[src/rtl/add_acc_pkg.sv]
// add_acc_pkg
// Shared definitions for the add_acc_pipe accumulator datapath.
//
// Contents:
//   DEF_*        default DATAWIDTH / AWIDTH / BWIDTH / NCH values
//   MAX_DW       widest DATAWIDTH the shared arithmetic helper handles
//   MAX_CHW      widest channel index the result record can carry
//   acc_result_t result record (channel, sum, overflow flag)
//   add_acc_op   add of two DATAWIDTH-wide values with carry-out or
//                saturation, used by both pipeline stages
package add_acc_pkg;

  localparam int DEF_DATAWIDTH = 8;
  localparam int DEF_AWIDTH    = 32;
  localparam int DEF_BWIDTH    = 16;
  localparam int DEF_NCH       = 4;

  // The helper works on a fixed wide vector so that one function serves
  // every parametrisation; callers keep only the low DATAWIDTH bits.
  localparam int MAX_DW  = 64;
  localparam int MAX_CHW = 8;

  typedef struct packed {
    logic [MAX_CHW-1:0] ch;
    logic [MAX_DW-1:0]  sum;
    logic               ovf;
  } acc_result_t;

  // Adds the low dw bits of x and y. ovf reports the carry out of bit dw-1.
  // With sat set, an overflowing add returns all-ones in the low dw bits
  // instead of the wrapped value; ovf still marks that it happened.
  function automatic acc_result_t add_acc_op(input logic [MAX_DW-1:0] x,
                                             input logic [MAX_DW-1:0] y,
                                             input int unsigned       dw,
                                             input bit                sat);
    logic [MAX_DW-1:0] mask;
    logic [MAX_DW:0]   full;
    acc_result_t       r;
    mask  = ~({MAX_DW{1'b1}} << dw);
    full  = {1'b0, x & mask} + {1'b0, y & mask};
    r.ch  = '0;
    // Both operands are masked, so anything at or above bit dw is the carry.
    r.ovf = |(full >> dw);
    r.sum = full[MAX_DW-1:0] & mask;
    if (sat && r.ovf) begin
      r.sum = mask;
    end
    return r;
  endfunction

endpackage

[src/rtl/add_acc_bank.sv]
// add_acc_bank
// Array of NCH accumulators, DATAWIDTH bits each, with one combinational
// read port and one synchronous write port. A synchronous active-low reset
// clears every entry.
//
// Ports:
//   clk      clock, all updates on the rising edge
//   rst      synchronous reset, active low
//   rd_ch    read channel index
//   rd_data  contents of accumulator rd_ch (zero when rd_ch >= NCH)
//   wr_en    write strobe
//   wr_ch    write channel index (ignored when >= NCH)
//   wr_data  value written into accumulator wr_ch
module add_acc_bank #(
  parameter int DATAWIDTH = 8,
  parameter int NCH       = 4,
  parameter int CHW       = 2
) (
  input  logic                 clk,
  input  logic                 rst,
  input  logic [CHW-1:0]       rd_ch,
  output logic [DATAWIDTH-1:0] rd_data,
  input  logic                 wr_en,
  input  logic [CHW-1:0]       wr_ch,
  input  logic [DATAWIDTH-1:0] wr_data
);

  localparam logic [CHW:0] NCH_V = (CHW+1)'(NCH);

  logic [DATAWIDTH-1:0] mem [NCH];
  logic                 rd_ok;
  logic                 wr_ok;

  // When NCH is not a power of two some index codes have no storage behind
  // them; those read as zero and never write.
  assign rd_ok   = ({1'b0, rd_ch} < NCH_V);
  assign wr_ok   = ({1'b0, wr_ch} < NCH_V);
  assign rd_data = rd_ok ? mem[rd_ch] : '0;

  always_ff @(posedge clk) begin
    if (!rst) begin
      for (int i = 0; i < NCH; i++) begin
        mem[i] <= '0;
      end
    end else if (wr_en && wr_ok) begin
      mem[wr_ch] <= wr_data;
    end
  end

endmodule

[src/rtl/add_acc_pipe.sv]
// add_acc_pipe
// Two-stage pipelined add-and-accumulate datapath. Stage 1 truncates both
// operands to DATAWIDTH and adds them; stage 2 adds that sum onto one of NCH
// per-channel accumulators (or onto zero when in_clr was set) and presents
// the new value on a registered valid/ready output.
//
// Optional feature: define ADD_ACC_SAT_EN to make both adds saturate to
// all-ones instead of wrapping. The default build wraps modulo 2^DATAWIDTH.
//
// Ports:
//   clk        clock, all updates on the rising edge
//   rst        synchronous reset, active low
//   in_valid   input beat present
//   in_ready   beat accepted this cycle (depends only on out_valid/out_ready)
//   in_ch      target accumulator channel
//   in_clr     ignore the channel's prior sum; result is a+b only
//   a, b       operands; only the low DATAWIDTH bits take part
//   out_valid  result present
//   out_ready  consumer takes the result
//   out_ch     channel the result belongs to
//   c          new accumulator value
//   out_ovf    carry (or saturation) in either add, or channel out of range
module add_acc_pipe
  import add_acc_pkg::*;
#(
  parameter int DATAWIDTH = DEF_DATAWIDTH,
  parameter int AWIDTH    = DEF_AWIDTH,
  parameter int BWIDTH    = DEF_BWIDTH,
  parameter int NCH       = DEF_NCH,
  parameter int CHW       = (NCH > 1) ? $clog2(NCH) : 1
) (
  input  logic                 clk,
  input  logic                 rst,
  input  logic                 in_valid,
  output logic                 in_ready,
  input  logic [CHW-1:0]       in_ch,
  input  logic                 in_clr,
  input  logic [AWIDTH-1:0]    a,
  input  logic [BWIDTH-1:0]    b,
  output logic                 out_valid,
  input  logic                 out_ready,
  output logic [CHW-1:0]       out_ch,
  output logic [DATAWIDTH-1:0] c,
  output logic                 out_ovf
);

`ifdef ADD_ACC_SAT_EN
  localparam bit SAT_EN = 1'b1;
`else
  localparam bit SAT_EN = 1'b0;
`endif

  localparam logic [CHW:0] NCH_V = (CHW+1)'(NCH);

  logic                 advance;

  logic                 s1_valid;
  logic [DATAWIDTH-1:0] s1_sum;
  logic                 s1_c1;
  logic [CHW-1:0]       s1_ch;
  logic                 s1_clr;

  acc_result_t          r1;
  acc_result_t          r2;
  logic                 ch_ok;
  logic [DATAWIDTH-1:0] rd_data;
  logic [DATAWIDTH-1:0] base;
  logic                 acc_wr;
  logic                 unused_bits;

  // Both stages move together: the whole pipe stalls only while a result is
  // waiting on the output and the consumer is not taking it.
  assign advance  = !out_valid || out_ready;
  assign in_ready = advance;

  // The wide casts truncate a wider operand and zero-extend a narrower one;
  // the helper then keeps just the low DATAWIDTH bits.
  always_comb begin
    r1 = add_acc_op(MAX_DW'(a), MAX_DW'(b), DATAWIDTH, SAT_EN);
  end

  // Stage 1 captures whatever sits on the inputs on every advance, so a
  // bubble simply travels down the pipe with s1_valid low.
  always_ff @(posedge clk) begin
    if (!rst) begin
      s1_valid <= 1'b0;
      s1_sum   <= '0;
      s1_c1    <= 1'b0;
      s1_ch    <= '0;
      s1_clr   <= 1'b0;
    end else if (advance) begin
      s1_valid <= in_valid;
      s1_sum   <= r1.sum[DATAWIDTH-1:0];
      s1_c1    <= r1.ovf;
      s1_ch    <= in_ch;
      s1_clr   <= in_clr;
    end
  end

  // Out-of-range channels accumulate onto zero, flag overflow and leave the
  // bank alone. Reading and writing the bank only here is what lets
  // back-to-back beats to one channel see each other without forwarding.
  always_comb begin
    ch_ok  = ({1'b0, s1_ch} < NCH_V);
    base   = (s1_clr || !ch_ok) ? '0 : rd_data;
    r2     = add_acc_op(MAX_DW'(base), MAX_DW'(s1_sum), DATAWIDTH, SAT_EN);
    acc_wr = advance && s1_valid && ch_ok;
  end

  add_acc_bank #(
    .DATAWIDTH (DATAWIDTH),
    .NCH       (NCH),
    .CHW       (CHW)
  ) u_bank (
    .clk     (clk),
    .rst     (rst),
    .rd_ch   (s1_ch),
    .rd_data (rd_data),
    .wr_en   (acc_wr),
    .wr_ch   (s1_ch),
    .wr_data (r2.sum[DATAWIDTH-1:0])
  );

  // The output register only changes on a real beat; bubbles drop out_valid
  // but keep the last c/out_ch/out_ovf on the bus.
  always_ff @(posedge clk) begin
    if (!rst) begin
      out_valid <= 1'b0;
      c         <= '0;
      out_ch    <= '0;
      out_ovf   <= 1'b0;
    end else if (advance) begin
      out_valid <= s1_valid;
      if (s1_valid) begin
        c       <= r2.sum[DATAWIDTH-1:0];
        out_ch  <= s1_ch;
        out_ovf <= s1_c1 | r2.ovf | !ch_ok;
      end
    end
  end

  // High bits of the shared helper's wide result are always zero here.
  assign unused_bits = ^{r1.ch, r1.sum[MAX_DW-1:DATAWIDTH],
                         r2.ch, r2.sum[MAX_DW-1:DATAWIDTH]};

endmodule
[config.mk]
export PLATFORM = asap7
export DESIGN_NAME = add_acc_pipe
export DESIGN_NICKNAME = d
export VERILOG_FILES = /design/src/rtl/add_acc_pkg.sv /design/src/rtl/add_acc_bank.sv /design/src/rtl/add_acc_pipe.sv
export SDC_FILE = /design/constraint.sdc
export NUM_CORES = 1
export LEC_CHECK = 0
export ABC_AREA = 1
export BUFFER_PORTS_ARGS = -buffer_cell BUFx2_ASAP7_75t_R
export CAP_MARGIN = 20
export CORE_UTILIZATION = 36
export CORNER = TC
export CTS_CLUSTER_DIAMETER = 8
export CTS_CLUSTER_SIZE = 24
export DETAILED_ROUTE_END_ITERATION = 10
export PLACE_DENSITY_LB_ADDON = 0.12
export SYNTH_ARGS = -nofsm -noshare
export SYNTH_HDL_FRONTEND = slang
export SYNTH_SLANG_ARGS = --single-unit
[constraint.sdc]
# times in ps, capacitances in fF
create_clock -name clk -period 690 [get_ports clk]
set_input_delay 69 -clock clk [delete_from_list [all_inputs] [get_ports clk]]
set_output_delay 69 -clock clk [all_outputs]
set_load 2 [all_outputs]
[asap7_excerpts/config.mk]
# Excerpt of asap7/config.mk
# The design's config.mk overrides what is set with ?=.
export DONT_USE_CELLS          = *x1p*_ASAP7* *xp*_ASAP7*
export DONT_USE_CELLS          += SDF* ICG*
export IO_PLACER_H             ?= M4
export IO_PLACER_V             ?= M5
export MIN_ROUTING_LAYER       ?= M2
export MIN_CLK_ROUTING_LAYER   ?= M4
export MAX_ROUTING_LAYER       ?= M7
[asap7_excerpts/tech.lef]
# Excerpt of asap7/lef/asap7_tech_1x_201209.lef
LAYER M2
  TYPE ROUTING ;
  DIRECTION HORIZONTAL ;
  WIDTH 0.018 ;
  PITCH 0.045 0.036 ;
END M2
LAYER M3
  TYPE ROUTING ;
  DIRECTION VERTICAL ;
  PITCH 0.036 ;
  WIDTH 0.018 ;
END M3
LAYER M4
  TYPE ROUTING ;
  DIRECTION HORIZONTAL ;
  PITCH 0.048 ;
  WIDTH 0.024 ;
END M4
LAYER M5
  TYPE ROUTING ;
  DIRECTION VERTICAL ;
  PITCH 0.048 ;
  WIDTH 0.024 ;
END M5
LAYER M6
  TYPE ROUTING ;
  DIRECTION HORIZONTAL ;
  PITCH 0.064 ;
  WIDTH 0.032 ;
END M6
LAYER M7
  TYPE ROUTING ;
  DIRECTION VERTICAL ;
  PITCH 0.064 ;
  WIDTH 0.032 ;
  TYPE ROUTING ;
  DIRECTION VERTICAL ;
END M7
# Excerpt of asap7/lef/asap7sc7p5t_28_R_1x_220121a.lef
SITE asap7sc7p5t
  CLASS CORE ;
  SIZE 0.054 BY 0.270 ;
END asap7sc7p5t
[asap7_excerpts/setRC.tcl]
# Excerpt of asap7/setRC.tcl
# Resistance in kohm and capacitance in fF, per um of wire. Final timing uses extracted values instead.
set_layer_rc -layer M2 -resistance 4.62311E-02 -capacitance 1.84542E-01
set_layer_rc -layer M3 -resistance 3.63251E-02 -capacitance 1.53955E-01
set_layer_rc -layer M4 -resistance 2.03083E-02 -capacitance 1.89434E-01
set_layer_rc -layer M5 -resistance 1.93005E-02 -capacitance 1.71593E-01
set_layer_rc -layer M6 -resistance 1.18619E-02 -capacitance 1.76146E-01
set_layer_rc -layer M7 -resistance 1.25311E-02 -capacitance 1.47030E-01
set_wire_rc -signal -resistance 3.23151E-02 -capacitance 1.73323E-01
set_wire_rc -clock -resistance 5.13971E-02 -capacitance 1.44549E-01
[asap7_excerpts/cells.lib]
/* An excerpt, not the whole library; the values are those that the flow read. It holds, for a
   selection of cell families, the type with the most total area after synthesis of run 1. It also
   covers part of the worst setup path after layout of run 1. Delay tables are given for some arcs
   of that path, cut to the rows and columns near its slews and loads. Where several tables fit an
   arc's edges, the slowest sets its delay; tables that set no delay on this path are left out. The
   other tables are samples, cut to their first index points. Units and nominal conditions, the same
   in each file, are given once. Other cells, attributes and tables are omitted. */
/* asap7/lib/NLDM/asap7sc7p5t_AO_RVT_TT_nldm_211120.lib.gz */
library (asap7sc7p5t_AO_RVT_TT_nldm_211120) {
  delay_model : table_lookup;
  capacitive_load_unit (1,ff);
  leakage_power_unit : "1pW";
  time_unit : "1ps";
  voltage_unit : "1V";
  nom_temperature : 25;
  nom_voltage : 0.7;
  operating_conditions (PVT_0P7V_25C) {
    process : 1;
    temperature : 25;
    voltage : 0.7;
  }
  cell (AOI21x1_ASAP7_75t_R) {
    area : 0.11664;
    leakage_power () {
      value : 126.959;
    }
    pin (Y) {
      direction : output;
      function : "(!A1 * !B) + (!A2 * !B)";
    }
    pin (A1) {
      direction : input;
      capacitance : 1.11252;
    }
    pin (A2) {
      direction : input;
      capacitance : 0.963289;
    }
    pin (B) {
      direction : input;
      capacitance : 1.13437;
    }
  }
}
/* asap7/lib/NLDM/asap7sc7p5t_OA_RVT_TT_nldm_211120.lib.gz */
library (asap7sc7p5t_OA_RVT_TT_nldm_211120) {
  lu_table_template (delay_template_7x7_x1) {
    variable_1 : input_net_transition;
    variable_2 : total_output_net_capacitance;
  }
  cell (OAI21x1_ASAP7_75t_R) {
    area : 0.11664;
    leakage_power () {
      value : 140.085;
    }
    pin (Y) {
      direction : output;
      function : "(!A1 * !A2) + (!B)";
    }
    pin (A1) {
      direction : input;
      capacitance : 1.1124;
    }
    pin (A2) {
      direction : input;
      capacitance : 0.952497;
    }
    pin (B) {
      direction : input;
      capacitance : 1.25069;
    }
  }
  cell (OAI22x1_ASAP7_75t_R) {
    area : 0.1458;
    pin (Y) {
      direction : output;
      function : "(!A1 * !A2) + (!B1 * !B2)";
      timing () {
        related_pin : "A1";
        timing_sense : negative_unate;
        timing_type : combinational;
        when : "(!A2 * B1 * !B2)";
        cell_fall (delay_template_7x7_x1) {
          index_1 ("20, 40, 80, 160");
          index_2 ("0.72, 1.44");
          values ( \
            "13.8562, 16.1883", \
            "18.0855, 21.1571", \
            "23.6017, 27.703", \
            "30.658, 36.2672" \
          );
        }
      }
    }
    pin (A1) {
      direction : input;
      capacitance : 1.07027;
    }
    pin (A2) {
      direction : input;
      capacitance : 1.2082;
    }
    pin (B1) {
      direction : input;
      capacitance : 0.978748;
    }
    pin (B2) {
      direction : input;
      capacitance : 1.12179;
    }
  }
}
/* asap7/lib/NLDM/asap7sc7p5t_SEQ_RVT_TT_nldm_220123.lib */
library (asap7sc7p5t_SEQ_RVT_TT_nldm_220123) {
  lu_table_template (delay_template_7x7) {
    variable_1 : input_net_transition;
    variable_2 : total_output_net_capacitance;
  }
  power_lut_template (passive_power_template_7x1) {
    variable_1 : input_transition_time;
  }
  cell (DFFHQNx1_ASAP7_75t_R) {
    area : 0.2916;
    leakage_power () {
      value : 229.737;
    }
    pin (QN) {
      direction : output;
      function : "IQN";
      timing () {
        related_pin : "CLK";
        timing_sense : non_unate;
        timing_type : rising_edge;
        cell_rise (delay_template_7x7) {
          index_1 ("20, 40, 80");
          index_2 ("5.76, 11.52, 23.04");
          values ( \
            "77.9935, 101.628, 147.28", \
            "83.3979, 107.046, 152.682", \
            "90.8352, 114.478, 160.117" \
          );
        }
      }
    }
    pin (CLK) {
      direction : input;
      capacitance : 0.474736;
      internal_power () {
        when : "(!D * !QN)";
        fall_power (passive_power_template_7x1) {
          index_1 ("5, 10, 20");
          values ( \
            "0.573837, 0.570405, 0.564506" \
          );
        }
      }
    }
    pin (D) {
      direction : input;
      capacitance : 0.558822;
    }
    ff (IQN,IQNN) {
      clocked_on : "CLK";
      next_state : "!D";
    }
  }
}
/* asap7/lib/NLDM/asap7sc7p5t_SIMPLE_RVT_TT_nldm_211120.lib.gz */
library (asap7sc7p5t_SIMPLE_RVT_TT_nldm_211120) {
  lu_table_template (delay_template_7x7_x1) {
    variable_1 : input_net_transition;
    variable_2 : total_output_net_capacitance;
  }
  cell (NAND2x1_ASAP7_75t_R) {
    area : 0.08748;
    leakage_power () {
      value : 91.2355;
    }
    pin (Y) {
      direction : output;
      function : "(!A) + (!B)";
      timing () {
        related_pin : "A";
        timing_sense : negative_unate;
        timing_type : combinational;
        cell_rise (delay_template_7x7_x1) {
          index_1 ("10, 20, 40");
          index_2 ("0.72, 1.44");
          values ( \
            "12.0925, 15.154", \
            "15.7507, 18.7545", \
            "21.3315, 25.3203" \
          );
        }
      }
    }
    pin (A) {
      direction : input;
      capacitance : 0.990183;
    }
    pin (B) {
      direction : input;
      capacitance : 0.990331;
    }
  }
  cell (NOR2x1_ASAP7_75t_R) {
    area : 0.08748;
    leakage_power () {
      value : 82.0628;
    }
    pin (Y) {
      direction : output;
      function : "(!A * !B)";
    }
    pin (A) {
      direction : input;
      capacitance : 1.00136;
    }
    pin (B) {
      direction : input;
      capacitance : 1.01718;
    }
  }
  cell (XOR2x1_ASAP7_75t_R) {
    area : 0.17496;
    pin (Y) {
      direction : output;
      function : "(A * !B) + (!A * B)";
      timing () {
        related_pin : "A";
        timing_sense : positive_unate;
        timing_type : combinational;
        when : "!B";
        cell_fall (delay_template_7x7_x1) {
          index_1 ("20, 40");
          index_2 ("1.44, 2.88");
          values ( \
            "28.6239, 31.9587", \
            "33.2903, 36.6917" \
          );
        }
      }
    }
    pin (A) {
      direction : input;
      capacitance : 1.519;
    }
    pin (B) {
      direction : input;
      capacitance : 1.52258;
    }
  }
}
Word-level counts from Yosys, hierarchy flattened
Memory sizes are Yosys's and may differ from the RTL's. A register that Yosys moved wholly into a read port is not among the register bits.
Cells that the tools add are included.
{"block": "classes", "n_addsub": 2, "mul": 0, "div_mod_pow": 0, "magnitude_cmp": 0, "n_eq_ne": 0, "shift": 0, "mux": 10, "bitwise": 1, "reduce_logical": 7}
{"cell": "57-bit OR reduction", "count": 2}
{"cell": "8-bit by 8-bit adder with 9-bit output", "count": 2}
{"cell": "8-bit 2-to-1 mux", "count": 2}
{"cell": "8-bit OR reduction", "count": 1}
{"cell": "2-bit 2-to-1 mux", "count": 3}
{"cell": "1-bit 2-to-1 mux", "count": 5}
{"cell": "2-bit AND reduction", "count": 1}
{"cell": "1-bit logical AND", "count": 1}
{"cell": "1-bit logical NOT", "count": 1}
{"cell": "1-bit logical OR", "count": 1}
{"cell": "1-bit bitwise OR", "count": 1}
{"block": "word_totals", "reg_bits": 25, "latchBits": 0, "ram_bits": 32, "romBits": 0, "input_bits": 55, "out_inout_bits": 13, "wordCells": 30, "n_memories": 1}
{"name": "u_bank.mem", "words": 4, "word_bits": 8, "read_ports": 1, "rd_ports_with_merged_regs": 1, "wr": 4, "line": "add_acc_bank.sv:30", "text": "logic [DATAWIDTH-1:0] mem [NCH];"}

Depth between registers and ports, before layout
Gate-level depths: netlist of run 1.
{"block": "depth", "ltp_word": 8, "ltp_mapped": 13, "ltp_nobuf": 13}

Hierarchy
From an unflattened synthesis of run 1, not the netlist that was laid out.
{"block": "unflattened", "hier_cells": 391, "hier_area_um2": 51.803}
{"mod": "add_acc_pipe", "n_inst": 1, "cells_per_inst": 223, "area_per_inst_um2": 26.769, "seq_area_each_um2": 7.290}
{"mod": "add_acc_bank", "n_inst": 1, "cells_per_inst": 168, "area_per_inst_um2": 25.034, "seq_area_each_um2": 9.331}

Worst setup path after synthesis of run 1
Ideal clock, no wire load.
{"block": "synth_timing", "kind": "register -> register", "from": "register (tool-made name)", "to": "memory u_bank.mem[3][4]", "setup_time_ps": 20.1, "arrival_ps": 304.9, "required_ps": 669.9, "slack_ps": 365.1, "stages_incl_launch_ff": 12, "path_buffers": 1, "synth_period_minus_slack_ps": 324.9, "path_cell_list": "DFFHQNx1 BUFx6f NOR2x1 OAI21x1 AOI21x1 NAND2x2 NAND2x1 NOR2x1 AO21x1 XOR2x2 NAND2x1 OAI21x1"}
{"item": "to (decl)", "line": "add_acc_bank.sv:30"}

Cells and area after synthesis of run 1, for the excerpt's cell types
{"cell": "DFFHQNx1", "count": 59, "total_area_um2": 17.204}
{"cell": "OAI21x1", "count": 46, "total_area_um2": 5.365}
{"cell": "NOR2x1", "count": 47, "total_area_um2": 4.112}
{"cell": "AOI21x1", "count": 28, "total_area_um2": 3.266}
{"cell": "NAND2x1", "count": 33, "total_area_um2": 2.887}
{"cell": "OAI22x1", "count": 14, "total_area_um2": 2.041}
{"cell": "XOR2x1", "count": 4, "total_area_um2": 0.700}
{"cell": "other types (20)", "count": 165, "total_area_um2": 15.032}
{"cell": "all cells", "count": 396, "total_area_um2": 50.607}

Slew, load and delay along the final worst setup path of run 1
Loads are pin plus wire capacitance. Wire resistance can move a delay away from a plain table lookup.
{"block": "layout_path_start", "kind": "register -> register", "launch_clk_at_ps": 62.3}
{"cell": "DFFHQNx1", "arc": "CLK -> QN", "edges": "rise -> rise", "wire_delay_in_ps": 0.0, "input_slew_ps": 22.2, "fanout": 15, "load_fF": 20.35, "cell_delay_ps": 135.2, "out_arrival_ps": 197.5}
{"cell": "INVx1", "arc": "A -> Y", "edges": "rise -> fall", "wire_delay_in_ps": 2.6, "input_slew_ps": 195.1, "fanout": 3, "load_fF": 3.85, "cell_delay_ps": 54.4, "out_arrival_ps": 254.5}
{"cell": "NAND3x1", "arc": "B -> Y", "edges": "fall -> rise", "wire_delay_in_ps": 0.2, "input_slew_ps": 67.9, "fanout": 1, "load_fF": 1.03, "cell_delay_ps": 31.8, "out_arrival_ps": 286.4}
{"cell": "AOI21x1", "arc": "A2 -> Y", "edges": "rise -> fall", "wire_delay_in_ps": 0.1, "input_slew_ps": 30.7, "fanout": 2, "load_fF": 2.58, "cell_delay_ps": 18.8, "out_arrival_ps": 305.3}
{"cell": "NAND2x1", "arc": "B -> Y", "edges": "fall -> rise", "wire_delay_in_ps": 0.4, "input_slew_ps": 29.2, "fanout": 3, "load_fF": 2.72, "cell_delay_ps": 25.2, "out_arrival_ps": 330.9}
{"cell": "INVx1", "arc": "A -> Y", "edges": "rise -> fall", "wire_delay_in_ps": 0.1, "input_slew_ps": 32.6, "fanout": 3, "load_fF": 2.69, "cell_delay_ps": 21.4, "out_arrival_ps": 352.4}
{"cell": "NAND2x1", "arc": "A -> Y", "edges": "fall -> rise", "wire_delay_in_ps": 0.1, "input_slew_ps": 25.5, "fanout": 1, "load_fF": 1.11, "cell_delay_ps": 19.0, "out_arrival_ps": 371.5}
{"cell": "OAI21x1", "arc": "A2 -> Y", "edges": "rise -> fall", "wire_delay_in_ps": 0.1, "input_slew_ps": 19.7, "fanout": 3, "load_fF": 4.16, "cell_delay_ps": 21.2, "out_arrival_ps": 392.9}
{"cell": "XOR2x1", "arc": "A -> Y", "edges": "fall -> fall", "wire_delay_in_ps": 0.3, "input_slew_ps": 34.1, "fanout": 1, "load_fF": 2.37, "cell_delay_ps": 34.0, "out_arrival_ps": 427.2}
{"cell": "NAND2x2", "arc": "B -> Y", "edges": "fall -> rise", "wire_delay_in_ps": 0.3, "input_slew_ps": 25.4, "fanout": 5, "load_fF": 6.28, "cell_delay_ps": 25.3, "out_arrival_ps": 452.8}
{"cell": "OAI22x1", "arc": "A1 -> Y", "edges": "rise -> fall", "wire_delay_in_ps": 1.3, "input_slew_ps": 42.8, "fanout": 1, "load_fF": 0.64, "cell_delay_ps": 18.1, "out_arrival_ps": 472.2}
{"block": "layout_path_end", "arrival_ps": 472.3, "required_ps": 745.1, "slack_ps": 272.9}

==> results of run 1 <==
routing by layer:
metal | vias up | global-route usage (%) | part of all wire (%) | wire length, microns
M1 | 1347 | - | - | -
M2 | 1731 | 13.8 | 42 | 395
M3 | 110 | 12.7 | 49 | 453
M4 | 26 | 1.72 | 5.6 | 52
M5 | 0 | 2.87 | 3.0 | 28
M6 | 0 | 0 | 0 | 0
M7 | - | 0 | 0 | 0
cell type report:
| type | instances | area share [%] |
|---|---|---|
| multi-input cells | 269 | 52.1 |
| well taps | 86 | 4.45 |
| clock inverters | 4 | 0.569 |
| clock buffers | 12 | 3.13 |
| repair buffers | 36 | 4.68 |
| flip-flops and latches | 59 | 30.5 |
| inverters | 56 | 4.50 |
power by group through the flow:
stage	clock (mW)	sequential (mW)	combinational (mW)
after global placement	0	0.117	0.0578
final	0.0940	0.113	0.0573
after detailed placement	0	0.117	0.0579
after global routing	0.0997	0.113	0.0606
after CTS	0.0955	0.113	0.0580
after floorplan	0	0.116	0.0515
cells in the final DEF, fill, tap and decap left out, types with 4 or more instances in the layout:
cell      instances
BUFx4             9
OAI22x1          14
DFFHQNx1         59
AO21x1           17
AOI21x1          28
OA21x2           24
BUFx2            35
OAI21x1          46
XOR2x2           18
XOR2x1            4
OR3x1            12
NOR2x1           47
AND3x1            4
INVx1            52
AND2x2            8
NAND2x1          33
synth_stat cells, types with 2 or more instances:
| library cell | count | area share (%) |
|---|---|---|
| BUFx6f | 3 | 0.86 |
| AND3x1 | 4 | 0.69 |
| NOR2x2 | 2 | 0.58 |
| DFFHQNx1 | 59 | 34 |
| XOR2x2 | 18 | 5.7 |
| BUFx12f | 2 | 1.0 |
| NAND2x1 | 33 | 5.7 |
| OR2x2 | 2 | 0.35 |
| OAI21x1 | 46 | 11 |
| AO22x1 | 3 | 0.78 |
| AOI21x1 | 28 | 6.5 |
| BUFx2 | 6 | 0.86 |
| INVx1 | 52 | 4.5 |
| AO21x1 | 17 | 2.9 |
| INVx2 | 3 | 0.35 |
| NAND2x2 | 2 | 0.58 |
| OA21x2 | 24 | 4.8 |
| OAI22x1 | 14 | 4.0 |
| OR3x1 | 12 | 2.1 |
| XOR2x1 | 4 | 1.4 |
| AND2x2 | 8 | 1.4 |
| NOR2x1 | 47 | 8.1 |
| FAx1 | 3 | 1.2 |
metrics by stage:
step	hold WS (ps)	cells	util (%)	worst slack, ps	instance area [sq um]
after floorplan	50.3	396	-	365	50.6
after global placement	52.1	506	39.5	275	54.3
after detailed placement	52.4	506	39.5	274	54.3
after CTS	39.5	522	41.0	268	56.3
after global routing	36.4	522	41.0	249	56.3
final	41.8	522	41.0	273	56.3
registers in the layout, summed over array words and instances (netlist names), named ones only:
signal / count
c: 8
out_ch: 2
out_ovf: 1
out_valid: 1
s1_c1: 1
s1_ch: 2
s1_clr: 1
s1_sum: 8
s1_valid: 1
u_bank.mem: 32
path summary, 6_finish.rpt:
path / slack, ps / from / to
hold reg to reg: 52 / c[0] / c[0]
hold / removal: 42 / in_valid / s1_valid
setup reg to reg: 273 / register / u_bank.mem[1][3]
setup / recovery: 273 / register / u_bank.mem[1][3]
kinds of logic (layout without fill, tap and decap cells):
family,Yosys count,count (layout),synth area share [%]
compound gates,133,133,29.9
xor+xnor,22,22,7.09
fa+ha+maj,3,3,1.21
buf+inv,68,108,7.98
flops,59,59,34.0
simple gates,111,111,19.8
critical path, cell delays in order, from the launching register on:
cell	delay, ps
DFFHQNx1	135
INVx1	54
NAND3x1	32
AOI21x1	19
NAND2x1	25
INVx1	21
NAND2x1	19
OAI21x1	21
XOR2x1	34
NAND2x2	25
OAI22x1	18
==> results by group, run 1 <==
Placement
  – Dpl hpwl: around 720 microns
  – Routability cong.: 0.529
  – # port buffers: 35

Die
  – Die Area: 192 sq um
  – Site Rows: 43
  – Die width: 13.9 microns
  – Core box area: roughly 140 sq um
  – Top Ports: 68
  – Initial cell density of the core: 36.9%
  – Die Ht: about 14 microns

GRT
  – Largest net degree at the start of global routing: 23
  – Vias in the first global route: 3,156
  – Tot GR Track Use: under 10%
  – GRT Residual Overflow: 0
  – First-pass GRT wire length: 1510 microns

Layout
  – Ant diodes: 0
  – Area of the multi-input gates: a little under 30 sq um
  – Register Area: about 17 sq um
  – Fill cells: between 700 and 800
  – Area Overhead vs Synth: 11.3%
  – NumNets Final: 489
  – Share of cells above drive strength 1: approximately a quarter

STA
  – Worst-Margin Slew: between 150 and 200 ps
  – Worst slew margin: 39.0%
  – Max Clk Rate: around 2400 MHz
  – RSZ-0062 raised after global routing: no
  – Sum Neg Setup Slack: 0 ps
  – Tmin final: 417 ps
  – Final setup vio count: 0
  – Final Slew Violations: 0
  – Crit share post-route: around three fifths
  – Final hold vios: 0
  – Clk_skew: roughly 4.2 ps

Synth
  – Main synth FF type: DFFHQNx1
  – Mapped cell area: 50.6 sq um
  – YS warnings: 1
  – Ys async rst share: 0%
  – Post-synth cell types: 27
  – Share of the yosys chip area belonging to registers: about a third
  – Flops & latches, synth: between 50 and 60
  – Syn Nets: approximately 450
  – Synthesized area per cell: between 0.1 and 0.15 sq um
  – Cells after Synth: 396

Worst hold path
  – Hold WC Path Type: in -> reg
  – Hold depth: 3

Setup path
  – CP arrival: ~470 ps
  – WS Path Type: reg -> reg
  – Setup crit end kind: register
  – CP Launch Type: register
  – Reg2reg path depth: 10
  – Max Fanout on Critical Path: 15
  – CP Data Required Time: between 700 and 800 ps

CTS
  – CTS root buffer: BUFx4
  – Clock buffer depth: 2
  – Num CTS Buffers: 9
  – Post-cts sizing count: 0
  – H-tree depth: 3
  – CTS tree: built
  – Clock Sinks: 59
  – Post-CTS Setup Bufs: 0
  – CTS clock-pin slew for the worst setup and hold paths: about 22 ps
  – Post-CTS Hold Buffers: 0
  – Worst skew pair latency: around 63 ps

Power and ir drop
  – Sw Ratio: between 30% and 40%
  – Cell internal pwr: between 150 and 200 uW
  – Max VDD drop: ~1300 uV
  – Seq pwr share: a little over two fifths
  – P_leak: 47.4 nW
  – Gate power share: a little over a fifth
  – Clk pwr share: between 30 and 40%
  – PD cells: about 4700 nW/um^2
  – Psw: 79.7 uW
  – Post-layout power: 264 uW

Drt
  – DR WL/cell: between 1.5 and 2 microns
  – Remaining DRCs: 0
  – Pre-Repair DR Iteration Count: 4
  – Total number of vias: between 3,000 and 4,000
  – Routed wire length: approximately 930 microns
  – Vias/cell: between 6 and 7
  – First DRT Iteration DRCs: just over 40
  – Detail Route Antenna Nets: 0

Job
  – MaxCap Viol Count: 0

Status
  – Status: complete, no violations
Power figures use the tool's default switching activity.
==> run 2: changes to the inputs <==
==> constraint.sdc (replaced) <==
# times in ps, capacitances in fF
create_clock -name clk -period 430 [get_ports clk]
set_input_delay 43 -clock clk [delete_from_list [all_inputs] [get_ports clk]]
set_output_delay 43 -clock clk [all_outputs]
set_load 2 [all_outputs]
==> run 2 against run 1 <==
Clock skew is 0.50 ps lower. Global-route usage is 0.11 points higher. Hold slack worse by 26 ps. Clock power is 51% higher. Setup slack worse by 230 ps. Die area stayed put. Fmax is 8.6% higher. Critical path type unchanged.
==> results by group, run 2 (synthesized netlist as in run 1, its figures left out) <==
CTS
  – Post-CTS Hold Buffers: 0
  – Clock Sinks: a little under 60
  – H-tree depth: 3
  – Worst skew pair latency: a little over 60 ps
  – CTS tree: built
  – Num CTS Buffers: 9
  – CTS root buffer: BUFx4
  – Clock buffer depth: 2
  – CTS clock-pin slew for the worst setup and hold paths: about 21 ps
  – Post-cts sizing count: 0
  – Post-CTS Setup Bufs: 0

Drt
  – DR WL/cell: about 1.8 microns
  – Pre-Repair DR Iteration Count: 2
  – Detail Route Antenna Nets: 0
  – First DRT Iteration DRCs: 11
  – Vias/cell: between 6 and 7
  – Remaining DRCs: 0
  – Total number of vias: about 3,200
  – Routed wire length: approximately 940 microns

GRT
  – Vias in the first global route: 3,127
  – Tot GR Track Use: roughly 6.5%
  – GRT Residual Overflow: 0
  – First-pass GRT wire length: 1540 microns
  – Largest net degree at the start of global routing: 20

Layout
  – Share of cells above drive strength 1: 26.5%
  – Ant diodes: 0
  – Fill cells: slightly below 700
  – Largest Register: u_bank.mem
  – NumNets Final: between 400 and 500
  – Area Overhead vs Synth: 12.2%
  – Commonest non-fill, non-tap cells in the layout: 59 x DFFHQNx1, 52 x INVx1, 47 x NOR2x1, 46 x OAI21x1, 36 x BUFx2
  – Top flop regs: u_bank.mem x32, c x8, s1_sum x8
  – Number of flip-flops under the largest register name: 32
  – Most common cell after layout, fill and taps aside: DFFHQNx1

Setup path
  – Setup crit end kind: register
  – WS Path Type: reg -> reg
  – Max Fanout on Critical Path: 12
  – CP arrival: 432 ps
  – CP Data Required Time: between 400 and 500 ps
  – CP Launch Type: register

STA
  – Clk_skew: between 3 and 4 ps
  – Worst-Margin Slew: ~120 ps
  – Final hold vios: 0
  – Final setup vio count: 0
  – Final Slew Violations: 0
  – Tmin final: between 300 and 400 ps
  – Sum Neg Setup Slack: 0 ps
  – Worst slew margin: ~63%
  – Max Clk Rate: roughly 2600 MHz
  – RSZ-0062 raised after global routing: no
  – WHS: 16.2 ps
  – Crit share post-route: between 80% and 90%

Power and ir drop
  – PD cells: roughly 7300 nW/um^2
  – P_leak: ~48 nW
  – Max VDD drop: between 1500 and 2000 uV

Status
  – Status: complete, no violations

Die
  – Top Ports: 68
  – Die Area: about 190 sq um
  – Die Ht: approximately 14 microns
  – Site Rows: 43
  – Core box area: between 100 and 150 sq um
  – Initial cell density of the core: 36.9%
  – Die width: approximately 14 microns

Placement
  – # port buffers: 35
  – Dpl hpwl: between 700 and 800 microns
  – Routability cong.: approximately 0.53

Job
  – MaxCap Viol Count: 0

Worst hold path
  – Hold WC Path Type: in -> reg
run 2: where the power goes:
group | internal (mW) | switching (mW)
combinational | 0.0393 | 0.0540
sequential | 0.174 | 0.00729
clock | 0.0802 | 0.0621
total | 0.294 | 0.123
run 2: critical path, stage by stage, from the launching register on:
cell and delay (ps):
DFFHQNx1 96, INVx4 39, NAND2x1 22, NAND2x1 16
AOI21x1 26, NAND2x2 19, NAND2x1 28, NOR2x1 20
AO21x1 26, XOR2x2 38, NAND2x1 18, OAI21x1 15
run 2: routing by layer:
layer | up-vias | wire (microns) | GRT usage (%)
M6 | 0 | 0 | 0
M5 | 0 | 31 | 2.83
M3 | 78 | 472 | 13.2
M7 | - | 0 | 0
M1 | 1357 | - | -
M2 | 1742 | 390 | 13.8
M4 | 27 | 40 | 1.81
run 2: worst paths after layout:
kind	start	to	slack, ps	cells after the start
max	register	u_bank.mem[3][4]	46	11
min	a[1]	s1_sum[1]	16	3
max reg2reg	register	u_bank.mem[3][4]	46	11
min reg2reg	c[6]	c[6]	52	1
run 2: through the flow:
stage / setup slack, ps / area, sq um / std cells / power (mW) / util [%]
3_5_place_dp: 49.8 / 54.8 / 511 / 0.282 / 39.9
5_1_grt: 30.3 / 56.8 / 527 / 0.432 / 41.3
2_1_floorplan: 105 / 50.6 / 396 / 0.269 / -
3_3_place_gp: 50.0 / 54.8 / 511 / 0.282 / 39.9
4_1_cts: 46.0 / 56.8 / 527 / 0.421 / 41.3
6_report: 45.8 / 56.8 / 527 / 0.417 / 41.3
run 2: cell type report:
cell class,instances,area (sq um),area share [%]
multi-input cells,269,29.4,51.7
flip-flops and latches,59,17.2,30.3
repair buffers,41,3.19,5.63
inverters,56,2.54,4.47
well taps,86,2.51,4.42
clock buffers,14,1.81,3.19
clock inverters,2,0.146,0.257
==> run 3: changes to the inputs <==
--- a/config.mk
+++ b/config.mk
@@ -8,7 +8,7 @@
 export ABC_AREA = 1
 export BUFFER_PORTS_ARGS = -buffer_cell BUFx2_ASAP7_75t_R
 export CAP_MARGIN = 20
-export CORE_UTILIZATION = 36
+export CORE_UTILIZATION = 40
 export CORNER = TC
 export CTS_CLUSTER_DIAMETER = 8
 export CTS_CLUSTER_SIZE = 24
==> run 3 against run 2 <==
Cell count decreased by 0.95%. Global-route usage rose by 0.30 points. Final area grew 1.0%. Clock power up 36%. Critical path type unchanged.
==> results by group, run 3 (synthesized netlist as in run 1, its figures left out) <==
Status
  – Status: complete, no violations

Worst hold path
  – Hold Startpoint: in_valid
  – WHS Endpoint: s1_valid
  – Hold WC Path Type: in -> reg
  – Hold depth: 3

Setup path
  – CP Data Required Time: roughly 480 ps
  – CP arrival: roughly 400 ps
  – R2R Setup Slk: between 70 and 80 ps
  – Reg2reg path depth: 12
  – WS Path Type: reg -> reg
  – Max Fanout on Critical Path: 11
  – CP Launch Type: register
  – Reg2reg end: u_bank.mem[3][4]
  – Setup crit end kind: register

CTS
  – CTS clock-pin slew for the worst setup and hold paths: between 20 and 25 ps
  – CTS root buffer: BUFx4
  – H-tree depth: 3
  – Post-CTS Hold Buffers: 0
  – Clock buffer depth: 2
  – CTS tree: built
  – Num CTS Buffers: 9
  – Worst skew pair latency: roughly 62 ps
  – Clock Sinks: just under 60
  – Post-CTS Setup Bufs: 0
  – Post-cts sizing count: 0

Placement
  – # port buffers: 35
  – DP Area: ~55 sq um
  – Dpl cells: between 500 and 600
  – Dpl hpwl: a little over 700 microns
  – Routability cong.: about 0.54

STA
  – Max Clk Rate: ~2800 MHz
  – Sum Neg Setup Slack: 0 ps
  – Crit share post-route: just over 80%
  – Final Slew Violations: 0
  – Worst-Margin Slew: 113 ps
  – Worst slew margin: roughly 65%
  – Clk_skew: 4.27 ps
  – WHS: about 16 ps
  – Final setup vio count: 0
  – RSZ-0062 raised after global routing: no
  – Final hold vios: 0
  – Tmin final: approximately 350 ps

Die
  – Die width: approximately 13 microns
  – Site Rows: 41
  – Top Ports: a little under 70
  – Die Ht: between 10 and 15 microns
  – Die Area: roughly 180 sq um
  – Initial cell density of the core: between 40% and 50%
  – Core box area: 124 sq um

Layout
  – NumNets Final: roughly 500
  – Top flop regs: u_bank.mem x32, c x8, s1_sum x8
  – Non-Filler Instances: 522
  – Ant diodes: 0
  – Area Overhead vs Synth: 13.3%
  – Most common cell after layout, fill and taps aside: DFFHQNx1
  – Final instance area: approximately 57 sq um
  – Share of cells above drive strength 1: approximately a quarter
  – Commonest non-fill, non-tap cells in the layout: 59 x DFFHQNx1, 52 x INVx1, 47 x NOR2x1, 46 x OAI21x1, 35 x BUFx2
  – Core Util, Final: between 40 and 50%
  – Number of flip-flops under the largest register name: 32
  – Largest Register: u_bank.mem

Power and ir drop
  – Sw Ratio: a little over a quarter
  – P_leak: around 49 nW
  – Max VDD drop: around 4100 uV
  – Gate power share: roughly a fifth
  – Psw: between 100 and 150 uW
  – Seq pwr share: ~39%
  – Clk pwr share: roughly two fifths
  – Cell internal pwr: approximately 340 uW
  – PD cells: 8150 nW/um^2

Drt
  – DR WL/cell: approximately 1.7 microns
  – Pre-Repair DR Iteration Count: 3
  – Total number of vias: 3,205
  – Vias/cell: around 6.1
  – Remaining DRCs: 0
  – Detail Route Antenna Nets: 0
  – Routed wire length: 904 microns
  – First DRT Iteration DRCs: 50

GRT
  – Vias in the first global route: about 3,200
  – Tot GR Track Use: 6.77%
  – GRT Residual Overflow: 0
  – Largest net degree at the start of global routing: 20
  – First-pass GRT wire length: between 1500 and 2000 microns

Job
  – MaxCap Viol Count: 0
run 3: changes by cell type in the layout (fill, tap and decap cells not counted):
cell,previous run,this run
BUFx24,0,3
BUFx10,4,2
BUFx2,36,35
BUFx6f,2,1
run 3: how the worst max path moves through the flow:
stage,to,slack [ps]
floorplan,u_bank.mem[3][4],105
global placement,u_bank.mem[3][4],81
detailed placement,u_bank.mem[3][4],80
CTS,u_bank.mem[3][4],77
global route,u_bank.mem[3][4],64
finish,u_bank.mem[3][4],77
run 3: metrics by stage:
step	total power, mW	worst slack [ps]
floorplan	0.269	105
detailed placement	0.282	79.6
global route	0.481	64.2
CTS	0.470	76.7
finish	0.467	76.8
global placement	0.281	81.1
run 3: area by class of cell:
class | instances | area [sq um]
Tap cell | 82 | 2.39
Sequential cell | 59 | 17.2
Clock inverter | 2 | 0.146
Multi-Input combinational cell | 269 | 29.4
Fill cell | 644 | 66.4
Timing Repair Buffer | 40 | 3.05
Inverter | 56 | 2.54
Clock buffer | 14 | 2.64
run 3: worst max-delay path, cell delays in order (launching register included):
cell,delay (ps)
DFFHQNx1,69
BUFx3,41
NOR2x1,22
INVx1,15
AOI21x1,11
OAI21x1,21
NAND2x1,14
NAND2x1,23
NOR2x1,20
AO21x1,26
XOR2x2,39
NAND2x1,16
OAI21x1,15
run 3: metal layers:
| metal | wire length, microns | part of all wire [%] | up-vias | track usage (%) |
|---|---|---|---|---|
| M5 | 28 | 3.1 | 0 | 2.80 |
| M7 | 0 | 0 | - | 0 |
| M6 | 0 | 0 | 0 | 0 |
| M4 | 44 | 4.9 | 29 | 1.37 |
| M1 | - | - | 1358 | - |
| M2 | 382 | 42 | 1721 | 14.8 |
| M3 | 449 | 50 | 97 | 14.0 |
run 3: power groups by stage:
stage	registers, mW	clock network (mW)	logic, mW
floorplan	0.186	0	0.0826
global placement	0.187	0	0.0946
finish	0.180	0.193	0.0939
CTS	0.180	0.195	0.0950
detailed placement	0.187	0	0.0949
global route	0.180	0.201	0.0993
